<file path="src/rtl/sigrok_pkg.sv">
// Shared definitions for the sigrok bring-up pattern generator family.
package sigrok_pkg;

  // Board oscillator frequency used to size the default divider.
  localparam int unsigned CLK_FREQ_HZ = 27_000_000;

  // Frame sequencer states.
  typedef enum logic [2:0] {
    ST_IDLE,
    ST_START,
    ST_SHIFT,
    ST_STOP,
    ST_GAP
  } state_e;

  // Width of a counter that must hold the values 0..n-1 (never narrower than 1 bit).
  function automatic int cnt_w(input int n);
    return (n <= 2) ? 1 : $clog2(n);
  endfunction

endpackage

</file>
<file path="src/rtl/button_debounce.sv">
// Active-low push button conditioner: 2-flop synchroniser, debounce counter,
// and a single-cycle press event once the button has been stably low for
// DEBOUNCE cycles. A release must be seen before the next event.
module button_debounce
  import sigrok_pkg::*;
#(
  parameter int DEBOUNCE = 16
) (
  input  logic clk,
  input  logic rst,
  input  logic btn_n_i,
  output logic press_evt_o
);

  // Counter saturates one past DEBOUNCE so the event fires once per press.
  localparam int CNT_W = cnt_w(DEBOUNCE + 2);
  localparam logic [CNT_W-1:0] CNT_HIT = CNT_W'(DEBOUNCE);
  localparam logic [CNT_W-1:0] CNT_SAT = CNT_W'(DEBOUNCE + 1);

  logic             sync1_q, sync2_q;
  logic [CNT_W-1:0] cnt_q, cnt_d;
  logic             press_q, press_d;

  // Next-state of the debounce counter and press event.
  always_comb begin
    // NOTE: every output of a combinational block gets a default first, so no path leaves it holding a value (which would infer a latch).
    cnt_d   = cnt_q;
    press_d = 1'b0;
    if (sync2_q) begin
      cnt_d = '0;
    end else if (cnt_q != CNT_SAT) begin
      cnt_d = cnt_q + 1'b1;
    end
    press_d = (cnt_q == CNT_HIT);
  end

  // Synchroniser, counter and event registers.
  always_ff @(posedge clk) begin
    // NOTE: sequential state uses non-blocking assignments so every flop samples the pre-edge values of the others.
    if (rst) begin
      // NOTE: the synchroniser resets to the released level so a reset never looks like a press.
      sync1_q <= 1'b1;
      sync2_q <= 1'b1;
      cnt_q   <= '0;
      press_q <= 1'b0;
    end else begin
      sync1_q <= btn_n_i;
      sync2_q <= sync1_q;
      cnt_q   <= cnt_d;
      press_q <= press_d;
    end
  end

  assign press_evt_o = press_q;

endmodule

</file>
<file path="src/rtl/sigrok_pattern_gen.sv">
// Button-triggered multi-lane serial pattern generator. Each frame is
// START, WORD_W bits MSB first on every lane (lane k carries frame_cnt+k),
// STOP and an idle GAP; sck/sda are registered.
module sigrok_pattern_gen
  import sigrok_pkg::*;
#(
  parameter int CLK_DIV  = 27,
  parameter int WORD_W   = 8,
  parameter int LANES    = 2,
  parameter int DEBOUNCE = 16,
  parameter int GAP_HALF = 2
) (
  input  logic              clk,
  input  logic              rst,
  input  logic              bbutton,
  input  logic              cont,
  output logic              sck,
  output logic [LANES-1:0]  sda,
  output logic              busy,
  output logic              frame_done,
  output logic [WORD_W-1:0] frame_cnt
);

  localparam int DIV_W  = cnt_w(CLK_DIV);
  localparam int HALF_N = (2 * WORD_W > GAP_HALF) ? 2 * WORD_W : GAP_HALF;
  localparam int HALF_W = cnt_w(HALF_N);

  localparam logic [DIV_W-1:0]  DIV_LAST   = DIV_W'(CLK_DIV - 1);
  localparam logic [HALF_W-1:0] SHIFT_LAST = HALF_W'(2 * WORD_W - 1);
  localparam logic [HALF_W-1:0] GAP_LAST   = HALF_W'(GAP_HALF - 1);
  localparam logic [HALF_W-1:0] STOP_LAST  = HALF_W'(1);

  state_e                         state_q, state_d;
  logic [DIV_W-1:0]               div_q, div_d;
  logic [HALF_W-1:0]              half_q, half_d;
  logic [LANES-1:0][WORD_W-1:0]   shift_q, shift_d;
  logic [LANES-1:0][WORD_W-1:0]   payload, shifted;
  logic [LANES-1:0]               lane_msb;
  logic                           sck_q, sck_d;
  logic [LANES-1:0]               sda_q, sda_d;
  logic [WORD_W-1:0]              frame_cnt_q, frame_cnt_d;
  logic                           press_evt;
  logic                           tick;

  button_debounce #(
    .DEBOUNCE (DEBOUNCE)
  ) u_debounce (
    .clk         (clk),
    .rst         (rst),
    .btn_n_i     (bbutton),
    .press_evt_o (press_evt)
  );

  assign tick = (div_q == DIV_LAST);

  // Per-lane helpers: new payload, current MSB and the shifted word.
  always_comb begin
    payload  = '0;
    shifted  = '0;
    lane_msb = '0;
    for (int k = 0; k < LANES; k++) begin
      payload[k]  = frame_cnt_q + WORD_W'(k);
      shifted[k]  = {shift_q[k][WORD_W-2:0], 1'b0};
      lane_msb[k] = shift_q[k][WORD_W-1];
    end
  end

  // Frame sequencer: next state, half-period bookkeeping and output levels.
  always_comb begin
    state_d     = state_q;
    div_d       = div_q;
    half_d      = half_q;
    shift_d     = shift_q;
    sck_d       = sck_q;
    sda_d       = sda_q;
    frame_cnt_d = frame_cnt_q;

    if (state_q != ST_IDLE) begin
      div_d = tick ? '0 : div_q + 1'b1;
    end

    case (state_q)
      ST_IDLE: begin
        sck_d = 1'b1;
        sda_d = '1;
        if (press_evt) begin
          state_d = ST_START;
          div_d   = '0;
          half_d  = '0;
          shift_d = payload;
          sda_d   = '0;
        end
      end

      ST_START: begin
        if (tick) begin
          state_d = ST_SHIFT;
          half_d  = '0;
          sck_d   = 1'b0;
          sda_d   = lane_msb;
          shift_d = shifted;
        end
      end

      ST_SHIFT: begin
        if (tick) begin
          if (half_q == SHIFT_LAST) begin
            state_d = ST_STOP;
            half_d  = '0;
            sck_d   = 1'b1;
            sda_d   = '0;
          end else begin
            half_d = half_q + 1'b1;
            if (!half_q[0]) begin
              // Low half ends: raise sck, data stays put.
              sck_d = 1'b1;
            end else begin
              // High half ends: falling edge launches the next bit.
              sck_d   = 1'b0;
              sda_d   = lane_msb;
              shift_d = shifted;
            end
          end
        end
      end

      ST_STOP: begin
        if (tick) begin
          if (half_q != STOP_LAST) begin
            half_d = half_q + 1'b1;
            sda_d  = '1;
          end else begin
            state_d     = ST_GAP;
            half_d      = '0;
            frame_cnt_d = frame_cnt_q + 1'b1;
          end
        end
      end

      ST_GAP: begin
        if (tick) begin
          if (half_q == GAP_LAST) begin
            half_d = '0;
            if (cont) begin
              state_d = ST_START;
              shift_d = payload;
              sda_d   = '0;
            end else begin
              state_d = ST_IDLE;
            end
          end else begin
            half_d = half_q + 1'b1;
          end
        end
      end

      default: begin
        state_d = ST_IDLE;
      end
    endcase
  end

  // Sequencer and output registers.
  always_ff @(posedge clk) begin
    if (rst) begin
      state_q     <= ST_IDLE;
      div_q       <= '0;
      half_q      <= '0;
      shift_q     <= '0;
      sck_q       <= 1'b1;
      sda_q       <= '1;
      frame_cnt_q <= '0;
    end else begin
      state_q     <= state_d;
      div_q       <= div_d;
      half_q      <= half_d;
      shift_q     <= shift_d;
      sck_q       <= sck_d;
      sda_q       <= sda_d;
      frame_cnt_q <= frame_cnt_d;
    end
  end

  assign sck        = sck_q;
  assign sda        = sda_q;
  assign busy       = (state_q != ST_IDLE);
  assign frame_done = (state_q == ST_STOP) && (half_q == STOP_LAST) && tick;
  assign frame_cnt  = frame_cnt_q;

endmodule

</file>
<file path="config.mk">
export PLATFORM = asap7
export DESIGN_NAME = sigrok_pattern_gen
export DESIGN_NICKNAME = d
export VERILOG_FILES = /design/src/rtl/sigrok_pkg.sv /design/src/rtl/button_debounce.sv /design/src/rtl/sigrok_pattern_gen.sv
export SDC_FILE = /design/constraint.sdc
export NUM_CORES = 1
export LEC_CHECK = 0
export BUFFER_PORTS_ARGS = -buffer_cell BUFx2_ASAP7_75t_R
export CAP_MARGIN = 5
export CELL_PAD_IN_SITES_DETAIL_PLACEMENT = 0
export CELL_PAD_IN_SITES_GLOBAL_PLACEMENT = 1
export CORE_MARGIN = 0.75
export CORE_UTILIZATION = 50
export CORNER = BC
export CTS_BUF_LIST = BUFx2_ASAP7_75t_R
export DETAILED_ROUTE_END_ITERATION = 6
export PLACE_DENSITY_LB_ADDON = 0.3
export SYNTH_ARGS = -nofsm -noshare
export SYNTH_HDL_FRONTEND = slang
export SYNTH_SLANG_ARGS = --single-unit
</file>
<file path="constraint.sdc">
# times in ps, capacitances in fF
create_clock -name clk -period 301 [get_ports clk]
set_input_delay 90.3 -clock clk [delete_from_list [all_inputs] [get_ports clk]]
set_output_delay 90.3 -clock clk [all_outputs]
set_load 0.5 [all_outputs]
</file>
<file path="asap7_excerpts/config.mk">
# From asap7/config.mk (excerpt)
# The design's config.mk overrides what is set with ?=.
export DONT_USE_CELLS          = *x1p*_ASAP7* *xp*_ASAP7*
export DONT_USE_CELLS          += SDF* ICG*
export MIN_ROUTING_LAYER       ?= M2
export MIN_CLK_ROUTING_LAYER   ?= M4
export MAX_ROUTING_LAYER       ?= M7
</file>
<file path="asap7_excerpts/tech.lef">
# From asap7/lef/asap7_tech_1x_201209.lef (excerpt)
LAYER M1
  TYPE ROUTING ;
  DIRECTION VERTICAL ;
  PITCH 0.036 ;
  WIDTH 0.018 ;
END M1
LAYER M2
  TYPE ROUTING ;
  DIRECTION HORIZONTAL ;
  WIDTH 0.018 ;
  PITCH 0.045 0.036 ;
END M2
LAYER M3
  TYPE ROUTING ;
  DIRECTION VERTICAL ;
  PITCH 0.036 ;
  WIDTH 0.018 ;
END M3
LAYER M4
  TYPE ROUTING ;
  DIRECTION HORIZONTAL ;
  PITCH 0.048 ;
  WIDTH 0.024 ;
END M4
LAYER M5
  TYPE ROUTING ;
  DIRECTION VERTICAL ;
  PITCH 0.048 ;
  WIDTH 0.024 ;
END M5
LAYER M6
  TYPE ROUTING ;
  DIRECTION HORIZONTAL ;
  PITCH 0.064 ;
  WIDTH 0.032 ;
END M6
LAYER M7
  TYPE ROUTING ;
  DIRECTION VERTICAL ;
  PITCH 0.064 ;
  WIDTH 0.032 ;
  TYPE ROUTING ;
  DIRECTION VERTICAL ;
END M7
# From asap7/lef/asap7sc7p5t_28_R_1x_220121a.lef (excerpt)
SITE asap7sc7p5t
  CLASS CORE ;
  SIZE 0.054 BY 0.270 ;
END asap7sc7p5t
</file>
<file path="asap7_excerpts/setRC.tcl">
# From asap7/setRC.tcl (excerpt)
# kohm/um and fF/um, for estimates until the routed wires are extracted.
set_layer_rc -layer M2 -resistance 4.62311E-02 -capacitance 1.84542E-01
set_layer_rc -layer M3 -resistance 3.63251E-02 -capacitance 1.53955E-01
set_layer_rc -layer M4 -resistance 2.03083E-02 -capacitance 1.89434E-01
set_layer_rc -layer M5 -resistance 1.93005E-02 -capacitance 1.71593E-01
set_layer_rc -layer M6 -resistance 1.18619E-02 -capacitance 1.76146E-01
set_layer_rc -layer M7 -resistance 1.25311E-02 -capacitance 1.47030E-01
set_wire_rc -signal -resistance 3.23151E-02 -capacitance 1.73323E-01
set_wire_rc -clock -resistance 5.13971E-02 -capacitance 1.44549E-01
</file>
<file path="asap7_excerpts/cells.lib">
/* An excerpt, not the whole library; the values are those that the flow read. It holds, for a
   selection of cell families, the type with the most total area after synthesis of run 1. It also
   covers part of the worst setup path after synthesis of run 1. Delay tables are given for some
   arcs of that path, cut to the rows and columns near its slews and loads. The other tables are
   samples, cut to their first index points. Units and nominal conditions, the same in each file,
   are given once. Other cells, attributes and tables are omitted. */
/* asap7/lib/NLDM/asap7sc7p5t_INVBUF_RVT_FF_nldm_220122.lib.gz */
library (asap7sc7p5t_INVBUF_RVT_FF_nldm_211120) {
  delay_model : table_lookup;
  capacitive_load_unit (1,ff);
  leakage_power_unit : "1pW";
  time_unit : "1ps";
  voltage_unit : "1V";
  input_threshold_pct_fall : 50;
  input_threshold_pct_rise : 50;
  nom_temperature : 0;
  nom_voltage : 0.77;
  output_threshold_pct_fall : 50;
  output_threshold_pct_rise : 50;
  slew_lower_threshold_pct_fall : 10;
  slew_lower_threshold_pct_rise : 10;
  slew_upper_threshold_pct_fall : 90;
  slew_upper_threshold_pct_rise : 90;
  operating_conditions (PVT_0P77V_0C) {
    process : 1;
    temperature : 0;
    voltage : 0.77;
  }
  lu_table_template (delay_template_7x7_x1) {
    variable_1 : input_net_transition;
    variable_2 : total_output_net_capacitance;
  }
  cell (BUFx3_ASAP7_75t_R) {
    area : 0.08748;
    pin (Y) {
      direction : output;
      function : "A";
      max_capacitance : 92.16;
      timing () {
        related_pin : "A";
        timing_sense : positive_unate;
        timing_type : combinational;
        cell_fall (delay_template_7x7_x1) {
          index_1 ("5, 10");
          index_2 ("5.76, 11.52, 23.04");
          values ( \
            "16.5021, 21.2998, 30.376", \
            "18.1104, 22.91, 31.9999" \
          );
        }
      }
    }
    pin (A) {
      direction : input;
      capacitance : 0.693513;
    }
  }
  cell (INVx1_ASAP7_75t_R) {
    area : 0.04374;
    pin (Y) {
      direction : output;
      function : "!A";
      max_capacitance : 46.08;
      timing () {
        related_pin : "A";
        timing_sense : negative_unate;
        timing_type : combinational;
        cell_rise (delay_template_7x7_x1) {
          index_1 ("5, 10, 20");
          index_2 ("0.72, 1.44");
          values ( \
            "5.14806, 7.10554", \
            "6.61307, 8.77241", \
            "8.68634, 11.5546" \
          );
        }
      }
    }
    pin (A) {
      direction : input;
      capacitance : 0.683716;
    }
  }
}
/* asap7/lib/NLDM/asap7sc7p5t_OA_RVT_FF_nldm_211120.lib.gz */
library (asap7sc7p5t_OA_RVT_FF_nldm_211120) {
  power_lut_template (power_template_7x7_x1) {
    variable_1 : input_transition_time;
    variable_2 : total_output_net_capacitance;
  }
  cell (OA211x2_ASAP7_75t_R) {
    area : 0.11664;
    leakage_power () {
      value : 109.87;
    }
    pin (Y) {
      direction : output;
      function : "(A1 * B * C) + (A2 * B * C)";
      max_capacitance : 92.16;
      internal_power () {
        related_pin : "C";
        when : "(!A1 * A2 * B)";
        rise_power (power_template_7x7_x1) {
          index_1 ("5, 10, 20");
          index_2 ("1.44, 2.88, 5.76");
          values ( \
            "0.241871, 0.248194, 0.257926", \
            "0.239628, 0.245737, 0.255553", \
            "0.236844, 0.242005, 0.245015" \
          );
        }
      }
    }
    pin (A1) {
      direction : input;
      capacitance : 0.541166;
    }
    pin (A2) {
      direction : input;
      capacitance : 0.570419;
    }
    pin (B) {
      direction : input;
      capacitance : 0.437017;
    }
    pin (C) {
      direction : input;
      capacitance : 0.447261;
    }
  }
}
/* asap7/lib/NLDM/asap7sc7p5t_SIMPLE_RVT_FF_nldm_211120.lib.gz */
library (asap7sc7p5t_SIMPLE_RVT_FF_nldm_250407) {
  lu_table_template (delay_template_7x7) {
    variable_1 : input_net_transition;
    variable_2 : total_output_net_capacitance;
  }
  cell (NAND2x1_ASAP7_75t_R) {
    area : 0.08748;
    cell_leakage_power : 73.0228;
    leakage_power () {
      value : 73.0228;
    }
    pin (Y) {
      direction : output;
      function : "(!A) + (!B)";
      max_capacitance : 46.08;
    }
    pin (A) {
      direction : input;
      capacitance : 1.07898;
    }
    pin (B) {
      direction : input;
      capacitance : 1.08055;
    }
  }
  cell (OR3x1_ASAP7_75t_R) {
    area : 0.08748;
    pin (Y) {
      direction : output;
      function : "(A) + (B) + (C)";
      max_capacitance : 46.08;
      timing () {
        related_pin : "B";
        timing_sense : positive_unate;
        timing_type : combinational;
        cell_fall (delay_template_7x7) {
          index_1 ("10, 20, 40, 80");
          index_2 ("0.72, 1.44");
          values ( \
            "20.2748, 22.8326", \
            "22.4748, 25.0305", \
            "25.9875, 28.6273", \
            "31.447, 34.216" \
          );
        }
      }
    }
    pin (A) {
      direction : input;
      capacitance : 0.653695;
    }
    pin (B) {
      direction : input;
      capacitance : 0.613187;
    }
    pin (C) {
      direction : input;
      capacitance : 0.646268;
    }
  }
}
/* asap7/lib/NLDM/asap7sc7p5t_SEQ_RVT_FF_nldm_220123.lib */
library (asap7sc7p5t_SEQ_RVT_FF_nldm_220123) {
  lu_table_template (delay_template_7x7) {
    variable_1 : input_net_transition;
    variable_2 : total_output_net_capacitance;
  }
  power_lut_template (passive_power_template_7x1) {
    variable_1 : input_transition_time;
  }
  cell (DFFHQNx1_ASAP7_75t_R) {
    area : 0.2916;
    leakage_power () {
      value : 150.698;
    }
    pin (QN) {
      direction : output;
      function : "IQN";
      max_capacitance : 46.08;
      timing () {
        related_pin : "CLK";
        timing_sense : non_unate;
        timing_type : rising_edge;
        cell_rise (delay_template_7x7) {
          index_1 ("5, 10, 20");
          index_2 ("1.44, 2.88, 5.76, 11.52");
          values ( \
            "37.0862, 42.5329, 51.6495, 67.6078", \
            "38.6193, 44.0722, 53.2093, 69.1807", \
            "41.225, 46.6707, 55.7888, 71.7458" \
          );
        }
      }
    }
    pin (CLK) {
      direction : input;
      capacitance : 0.52201;
      internal_power () {
        when : "(!D * !QN)";
        fall_power (passive_power_template_7x1) {
          index_1 ("5, 10, 20");
          values ( \
            "0.729938, 0.724046, 0.718802" \
          );
        }
      }
    }
    pin (D) {
      direction : input;
      capacitance : 0.62135;
    }
    ff (IQN,IQNN) {
      clocked_on : "CLK";
      next_state : "!D";
    }
  }
}
</file>
* Word level (Yosys, flattened, before mapping) *
Cells that the tools add are included.

operators by class
  $add $sub $neg = 4
  equal/unequal tests = 23
  muxes and demuxes = 48
  bitwise gates (word level) = 1
  reduce and logical (&&, ||, !) cells = 14

operators with widths
  operator             number
  $mux 16              8
  $pmux 16 s4          1
  $mux 4               8
  $mux 3               8
  $ne 2x2->1 const B   11
  $mux 2               10
  $mux 5               4
  $pmux 4 s5           1
  $reduce_and 9->1     2
  $pmux 3 s5           1
  $add 5x1->5 const B  2
  $eq 5x5->1 const B   2
  $pmux 2 s5           1
  $add 8x1->8 const B  1
  $reduce_and 8->1     1
  $eq 3x2->1 const B   2
  $reduce_and 3->1     2
  $reduce_and 6->1     1
  $reduce_bool 3->1    2
  $mux 1               5
  $ne 5x5->1 const B   1
  $reduce_bool 5->1    1
  $add 4x1->4 const B  1
  $eq 4x1->1 const B   1
  12 further kinds     13

storage, ports and cells
  register bits = 47
  input bits = 4
  output and inout port bits = 13

* Longest topological paths before layout *
Gate-level depths: netlist of run 1.

  depth in word-level cells = 5
  gate-level depth with buffers = 8

* By module *
A second synthesis of run 1 with hierarchy kept.

second synthesis, totals
  cell total of the unflattened synthesis = 320
  area, all modules = 39.920 um2

modules (own cells, without submodules)
  module              times used  cells an instance  area each (um2)
  sigrok_pattern_gen  1           289                35.546
  button_debounce     1           31                 4.374

* Worst setup path after synthesis of run 1 *
Ideal clock, no wire load.

  path type = flip-flop to output port
  start point = reg half_q[3]
  end point = out frame_done
  arrival = 144.1 ps
  path slack = 66.6 ps
  cell stages (with the launch flop) = 6
  path buffers = 1
  path through = DFFHQNx1 > INVx1 > OR4x1 > OR3x1 > BUFx3 > INVx1

between the ends
  longest elaborated chain between the ends = 3

ends and longest elaborated chain
  item                             line                       source
  start: declaration               sigrok_pattern_gen.sv:35   logic [HALF_W-1:0] half_q, half_d;
  start signal: assignment         sigrok_pattern_gen.sv:176  half_q <= half_d;
  $eq 4x1->1                       sigrok_pattern_gen.sv:187  assign frame_done = (state_q == ST_STOP) && (half_q == STOP_LAST) && tick;
  $logic_and 1x1->1 (2 in series)  sigrok_pattern_gen.sv:187
  end: declaration                 sigrok_pattern_gen.sv:20   output logic frame_done,

No other way between the ends.

* Final worst setup path of run 1 *
  start point = reg half_q[2]
  end point = out frame_done

Same word-level chain as after synthesis.

* Cells and area after synthesis of run 1, for the excerpt's cell types *
cells by type
  cell              number  area (um2)
  DFFHQNx1          47      13.705
  OA211x2           23      2.683
  NAND2x1           27      2.362
  OR3x1             17      1.487
  INVx1             32      1.400
  BUFx3             1       0.087
  other types (32)  169     17.773
  total             316     39.497

* Cell delays on the worst setup path before layout of run 1 *
Ideal clock, no wire load.

start of the path
  path type = flip-flop to output port
  clock arrival at the launching flip-flop = 0.0 ps

arc by arc
  cell      arc        edge in and out  slew at the input (ps)  output load (fF)  arc delay (ps)  output arrival (ps)
  DFFHQNx1  CLK -> QN  rise -> rise     0.0                     3.42              42.7            42.7
  INVx1     A -> Y     rise -> fall     28.9                    2.39              14.6            57.4
  OR4x1     D -> Y     fall -> fall     18.2                    3.65              37.2            94.6
  OR3x1     B -> Y     fall -> fall     24.4                    0.69              23.1            117.7
  BUFx3     A -> Y     fall -> fall     8.8                     5.92              17.9            135.6
  INVx1     A -> Y     fall -> rise     13.0                    1.12              8.6             144.1

at the end point
  arrival = 144.1 ps
  data required time = 210.7 ps
  path slack = 66.6 ps

==> results_dict.tcl, run 1 <==
set metrics [dict create \
    dieArea_um2 107.9 \
    cap_violations 0 \
    area_growth_pct 4.947 \
    powerDensity_nw_per_um2 10170 \
    cpLargestDelayFamily "simple AND/OR/NAND/NOR gates" \
    setup_viol 0 \
    end_kind "primary output" \
    switching_share_pct 27.84 \
    tritoncts "done" \
    synth.distinct_cells 38 \
    max_freq_ghz 3.450 \
    finalClockSkew_ps 4.610 \
    syn_area_per_cell_um2 0.1250 \
    synth_fp_nets 320 \
    rows 32 \
    rsz0062_at_grt "no" \
    power_frac_seq_pct 59.9 \
    grt_overflow 0 \
    ios 17 \
    period_share_pct 96.29 \
    dieWidth_um 10.39 \
    avgRoutedWirePerCell_um 1.634 \
    drt_pass1_iterations 4 \
    grt_max_degree 23 \
    vias 2676 \
    arrival_ps 200 \
    slew_headroom_pct 76.56 \
    top_layer_used "M5" \
    grt_pass1_vias 2376 \
    initial_core_util_pct 51.62 \
    wl_m2_um 295 \
    place_hpwl_um 447.2 \
    path_clk_slew_ps 31 \
    crit_path_max_fanout 5 \
    fin_crit_ps 289.8 \
    ys_ff_latch 47 \
    fin_tns_setup_ps 0 \
    power.share.clock_pct 24.0 \
    worstHoldPathType "reg -> reg" \
    num-nets-final 325 \
    drive_gt1_share_pct 36.45 \
    m4WireLength_um 45 \
    worstMarginPinSlew_ps 75.01 \
    drc_errors 0 \
    grt_pass1_wl_um 1082 \
    clock_sinks 47 \
    routed_wl_um 629 \
    slowest_stage "DFFHQNx1" \
    cp_slowest_stage_delay_ps 49 \
    p_leak_nw 28.50 \
    postPlaceCellArea_um2 40.69 \
    hold_viol_final 0 \
    critical_path_class "reg -> out" \
    p_sw_mw 0.1173 \
    peakVddDrop_mv 2.485 \
    m3_length_um 276 \
    combPwrFrac_pct 16.1 \
    syn-cell-area_um2 39.50 \
    root_buffer "BUFx2" \
    drv_slew 0 \
    cp.buffers_inverters 3 \
    cts_hold_buf 0 \
    ys_warn_count 1 \
    diodes 0 \
    die_h_um 10.39 \
    ys_seq_area_share_pct 34.70 \
    cts_buffers 5 \
    grt_usage_pct 7.454 \
    stdcell_area_um2 41.45 \
    htree_levels 2 \
    required_ps 211 \
    place.gp.congestion 0.5837 \
    viasPerCell 6.951 \
    worstPathCellList "INVx1 > OR4x1 > OR3x1 > INVx1 > BUFx2" \
    clock_latency_ps 41 \
    ant_nets 0 \
    core-area_um2 76.52 \
    cp_common_cell "INVx1" \
    io_buffers 16 \
    run_status "completed" \
    ctsLongestPathBuffers 2 \
    p_int_mw 0.3041 \
    worstSetupStartpointType "flop" \
    drt_iter0_drc 76 \
    syn_inst 316 \
]
[state kept, by name, indices dropped and copies added, names as in the netlist]
name,flops
lane_msb,2
sda,2
sck,1
half_q,4
state_q,3
u_debounce.press_evt_o,1
u_debounce.cnt_q,5
u_debounce.sync2_q,1
frame_cnt,8
div_q,5
shift_q,14
u_debounce.sync1_q,1
[worst paths after layout]
| check | startpoint | end | slack [ps] | depth (start not counted) |
|---|---|---|---|---|
| setup / recovery | half_q[2] | frame_done | 11 | 5 |
| hold / removal | u_debounce.sync1_q | u_debounce.sync2_q | 32 | 1 |
| setup reg to reg | div_q[3] | shift_q[4] | 46 | 6 |
| hold reg to reg | u_debounce.sync1_q | u_debounce.sync2_q | 32 | 1 |
[routing by layer]
metal,GRT usage (%),up-vias
M7,0,-
M6,0,0
M5,1.669,0
M4,1.972,14
M3,12.53,137
M2,20.26,1430
M1,-,1095
[synthesized netlist by cell type]
| cell type | number | area, µm² |
|---|---|---|
| DFFHQNx1 | 47 | 13.71 |
| INVx1 | 32 | 1.400 |
| NAND2x1 | 27 | 2.362 |
| OA211x2 | 23 | 2.683 |
| BUFx2 | 22 | 1.604 |
| OA21x2 | 20 | 2.041 |
| OR3x1 | 17 | 1.487 |
| AO21x1 | 16 | 1.400 |
| AND2x2 | 15 | 1.312 |
| AND3x1 | 15 | 1.312 |
| NOR2x1 | 14 | 1.225 |
| XNOR2x2 | 8 | 1.283 |
| AOI21x1 | 7 | 0.8165 |
| AOI211x1 | 6 | 1.050 |
| OR4x1 | 6 | 0.6124 |
| OR2x2 | 5 | 0.4374 |
| OAI21x1 | 4 | 0.4666 |
| AO32x1 | 3 | 0.3499 |
| OR5x1 | 3 | 0.3499 |
| XOR2x2 | 3 | 0.4811 |
| AND2x4 | 2 | 0.2916 |
| AND4x1 | 2 | 0.2041 |
| AND5x1 | 2 | 0.2333 |
| AO33x2 | 2 | 0.2916 |
| BUFx6f | 2 | 0.2916 |
| AND3x2 | 1 | 0.1021 |
| AO221x1 | 1 | 0.1458 |
| AOI22x1 | 1 | 0.1458 |
| BUFx12f | 1 | 0.2624 |
| BUFx3 | 1 | 0.08748 |
| BUFx4f | 1 | 0.1166 |
| MAJx2 | 1 | 0.1312 |
| NAND3x1 | 1 | 0.1604 |
| NOR3x1 | 1 | 0.1604 |
| OA22x2 | 1 | 0.1458 |
| OR2x4 | 1 | 0.1166 |
| OR3x2 | 1 | 0.1021 |
| OR3x4 | 1 | 0.1312 |
[repair_timing]
action,CTS,global route
setup endpoints to repair,0,1
resized for setup,0,1
setup buffers,0,3
[stage by stage]
stage                     instances  power, mW  setup WS [ps]  hold slack [ps]  util (%)
after CTS                       382     0.4235          5.440            32.17     53.81
final                           385     0.4214          11.16            31.93     54.17
after floorplan                 316     0.3252          66.57            30.38         -
after global routing            385     0.4334         0.4043            33.57     54.17
after global placement          375     0.3298          43.66            30.43     53.18
after detailed placement        375     0.3296          42.73            30.92     53.18
[power groups by stage]
stage,combinational (mW),sequential (mW),clock [mW]
CTS,0.0681,0.252,0.103
detailed placement,0.0678,0.262,0
floorplan,0.0641,0.261,0
global route,0.0716,0.253,0.109
global placement,0.0679,0.262,0
finish,0.0679,0.252,0.101
[cell type report]
cell class                      count  area (µm²)
Fill cell                         442       35.06
Multi-Input combinational cell    210       22.05
Sequential cell                    47       13.71
Timing Repair Buffer               25       1.954
Tap cell                           64       1.866
Inverter                           32       1.400
Clock buffer                        5      0.3645
Clock inverter                      2      0.1166
[placed cells by master (no fill, tap or decap), types with 2 or more instances in the layout]
cell type / count
AND2x4: 2
AND4x1: 2
BUFx3: 9
OAI21x1: 4
AND2x2: 15
AO33x2: 2
XNOR2x2: 8
XOR2x2: 3
INVx2: 2
AOI211x1: 6
AO32x1: 3
OR3x1: 17
AOI21x1: 7
AND5x1: 2
BUFx2: 21
OR5x1: 2
DFFHQNx1: 47
AO21x1: 16
NAND2x1: 27
OA211x2: 23
AND3x1: 15
OR4x1: 6
OA21x2: 20
NOR2x1: 14
OR2x2: 5
INVx1: 32
[cell families after synthesis]
family                   count (synthesis)  synth area share (%)
buffers and inverters                   59                 9.524
XOR/XNOR                                11                 4.467
flip-flops                              47                 34.70
AND/OR/NAND/NOR                        114                 26.84
adder cells (fa/ha/maj)                  1                0.3322
AO/OA/AOI/OAI                           84                 24.14
Power figures use the tool's default switching activity.
==> run 2, diff against run 1 <==
- SYNTH_HIERARCHICAL: default -> 1
- SYNTH_MINIMUM_KEEP_SIZE: default -> 0
==> results_dict.tcl, run 2 <==
set metrics [dict create \
    num-nets-final 324 \
    cap_violations 0 \
    whs_ps 31.88 \
    grt_usage_pct 7.526 \
    ant_nets 0 \
    arrival_ps 202 \
    syn_inst 320 \
    viasPerCell 7.161 \
    slowest_stage "DFFHQNx1" \
    multi_input_area_um2 22.19 \
    cts_buffers 5 \
    setup_viol 0 \
    cpLargestDelayFamily "simple AND/OR/NAND/NOR gates" \
    grt_max_degree 33 \
    crit_path_max_fanout 7 \
    layout_commonest_cell "DFFHQNx1" \
    largest_reg_flops 14 \
    cp.buffers_inverters 3 \
    clock_latency_ps 41 \
    drv_slew 0 \
    ctsLongestPathBuffers 2 \
    clock_sinks 47 \
    required_ps 211 \
    synthTopCellsByCount "DFFHQNx1 (47), INVx1 (35), AO21x1 (25), OA211x2 (23), OR3x1 (23)" \
    layout_common_cells "DFFHQNx1 (45), INVx1 (35), AO21x1 (25), OR3x1 (23), OA211x2 (23)" \
    avgRoutedWirePerCell_um 1.721 \
    diodes 0 \
    worstPathCellList "INVx1 > OR5x1 > OR3x1 > INVx1 > BUFx2" \
    fillers 420 \
    synth_top_area_share_pct 34.33 \
    cts_hold_buf 0 \
    slew_headroom_pct 69.86 \
    final-instance-count-excl-fill 384 \
    syn_area_per_cell_um2 0.1248 \
    synth_top_cells_by_area "DFFHQNx1 (34%), OA211x2 (6.7%), AOI211x1 (5.7%)" \
    grt_pass1_vias 2536 \
    grt_overflow 0 \
    run_status "completed" \
    worstHoldPathType "reg -> reg" \
    top_register "shift_q" \
    initial_core_util_pct 51.86 \
    worstMarginPinSlew_ps 96.43 \
    period_share_pct 97.03 \
    drc_errors 0 \
    rows 32 \
    async_flop_share_pct 0 \
    fin_crit_ps 292.1 \
    drt_iter0_drc 69 \
    place_inst 377 \
    fin_tns_setup_ps 0 \
    root_buffer "BUFx2" \
    ys_seq_area_share_pct 34.33 \
    ys_warn_count 33 \
    cp_slowest_stage_delay_ps 51 \
    place_hpwl_um 468.3 \
    io_buffers 16 \
    synth.most_common_cell "DFFHQNx1" \
    synth.distinct_cells 33 \
    ios 17 \
    synth_ff_type "DFFHQNx1" \
    vias 2750 \
    dieArea_um2 108.9 \
    hold_viol_final 0 \
    core-area_um2 76.98 \
    peakVddDrop_mv 3.544 \
    p_leak_nw 26.65 \
    finalClockSkew_ps 4.132 \
    powerDensity_nw_per_um2 11480 \
    drive_gt1_share_pct 30.94 \
    htree_levels 2 \
    max_freq_ghz 3.424 \
    regArea_um2 13.73 \
    worstSetupStartpointType "flop" \
    synth_fp_nets 324 \
    yosysTopAreaCell "DFFHQNx1" \
    critical_path_class "reg -> out" \
    ys_ff_latch 47 \
    place.gp.congestion 0.5301 \
    dieWidth_um 10.44 \
    area_growth_pct 4.310 \
    grt_pass1_wl_um 1106 \
    end_kind "primary output" \
    routed_wl_um 661 \
    rsz0062_at_grt "no" \
    path_clk_slew_ps 30 \
    syn-cell-area_um2 39.92 \
    die_h_um 10.44 \
    cp_common_cell "INVx1" \
    drt_pass1_iterations 3 \
    tritoncts "done" \
]
==> run 2: cell types whose count changed in the layout (fill, tap and decap cells not counted), sizes merged, moves of 5 or more <==
| cell | before | now |
|---|---|---|
| OA21 | 20 | 12 |
| AOI211 | 6 | 13 |
| OAI21 | 4 | 9 |
| NAND2 | 27 | 19 |
| AO21 | 16 | 25 |
| INV | 34 | 40 |
| NOR2 | 14 | 7 |
==> run 2: stage by stage <==
stage	area [µm²]	util [%]	setup WS, ps	total power [mW]
global route	41.64	54.09	0.4977	0.4930
detailed placement	41.13	53.43	51.93	0.3869
CTS	41.61	54.05	4.939	0.4815
global placement	41.13	53.43	55.17	0.3869
floorplan	39.92	-	66.40	0.3785
finish	41.64	54.09	8.939	0.4779
==> run 2: what timing repair did <==
action / CTS / global route
setup buffers: 0 / 0
gates resized for setup: 0 / 2
setup endpoints to repair: 0 / 1
==> run 2: worst paths after layout <==
path | startpoint | end | slack (ps) | cells past startpoint
setup / recovery | div_q[2] | frame_done | 9 | 5
setup reg to reg | state_q[0] | shift_q[11] | 42 | 6
hold / removal | u_debounce/sync1_q | u_debounce/sync2_q | 32 | 1
hold reg to reg | u_debounce/sync1_q | u_debounce/sync2_q | 32 | 1
==> run 2: kinds of logic after synthesis <==
group                     count (synthesis)  share of synthesized area (%)
AOI/OAI and AO/OA                        94                          27.76
buffers and inverters                    66                          10.08
and+or+nand+nor                         105                          24.47
xor gates and xnor gates                  8                          3.360
DFF                                      47                          34.33
==> run 2: worst register-to-register path, delay by kind of cell, from the launching register on <==
family | cells | stage delay (ps)
AO/OA/AOI/OAI | 2 | 36
XOR/XNOR | 1 | 48
buffers and inverters | 1 | 5
AND/OR/NAND/NOR | 2 | 83
flip-flops | 1 | 76
==> run 2: layout make-up <==
cell class	instances	share of cell area, %
Multi-Input combinational cell	207	53.29
Clock inverter	2	0.2801
Inverter	38	4.097
Tap cell	64	4.482
Timing Repair Buffer	21	3.992
Sequential cell	47	32.98
Clock buffer	5	0.8753
==> run 2: where the power goes <==
group	internal, mW	switching, mW
Combinational	0.0486	0.0540
Sequential	0.262	0.0128
Clock	0.0251	0.0753
Total	0.336	0.142
==> run 2: routing by layer <==
layer | track usage [%] | routed length (µm) | up-vias | share of wire, %
M1 | - | - | 1100 | -
M2 | 18.09 | 282 | 1530 | 43
M3 | 14.83 | 327 | 102 | 49
M4 | 1.849 | 38 | 18 | 5.7
M5 | 1.658 | 12 | 0 | 1.8
M6 | 0 | 0 | 0 | 0
M7 | 0 | 0 | - | 0
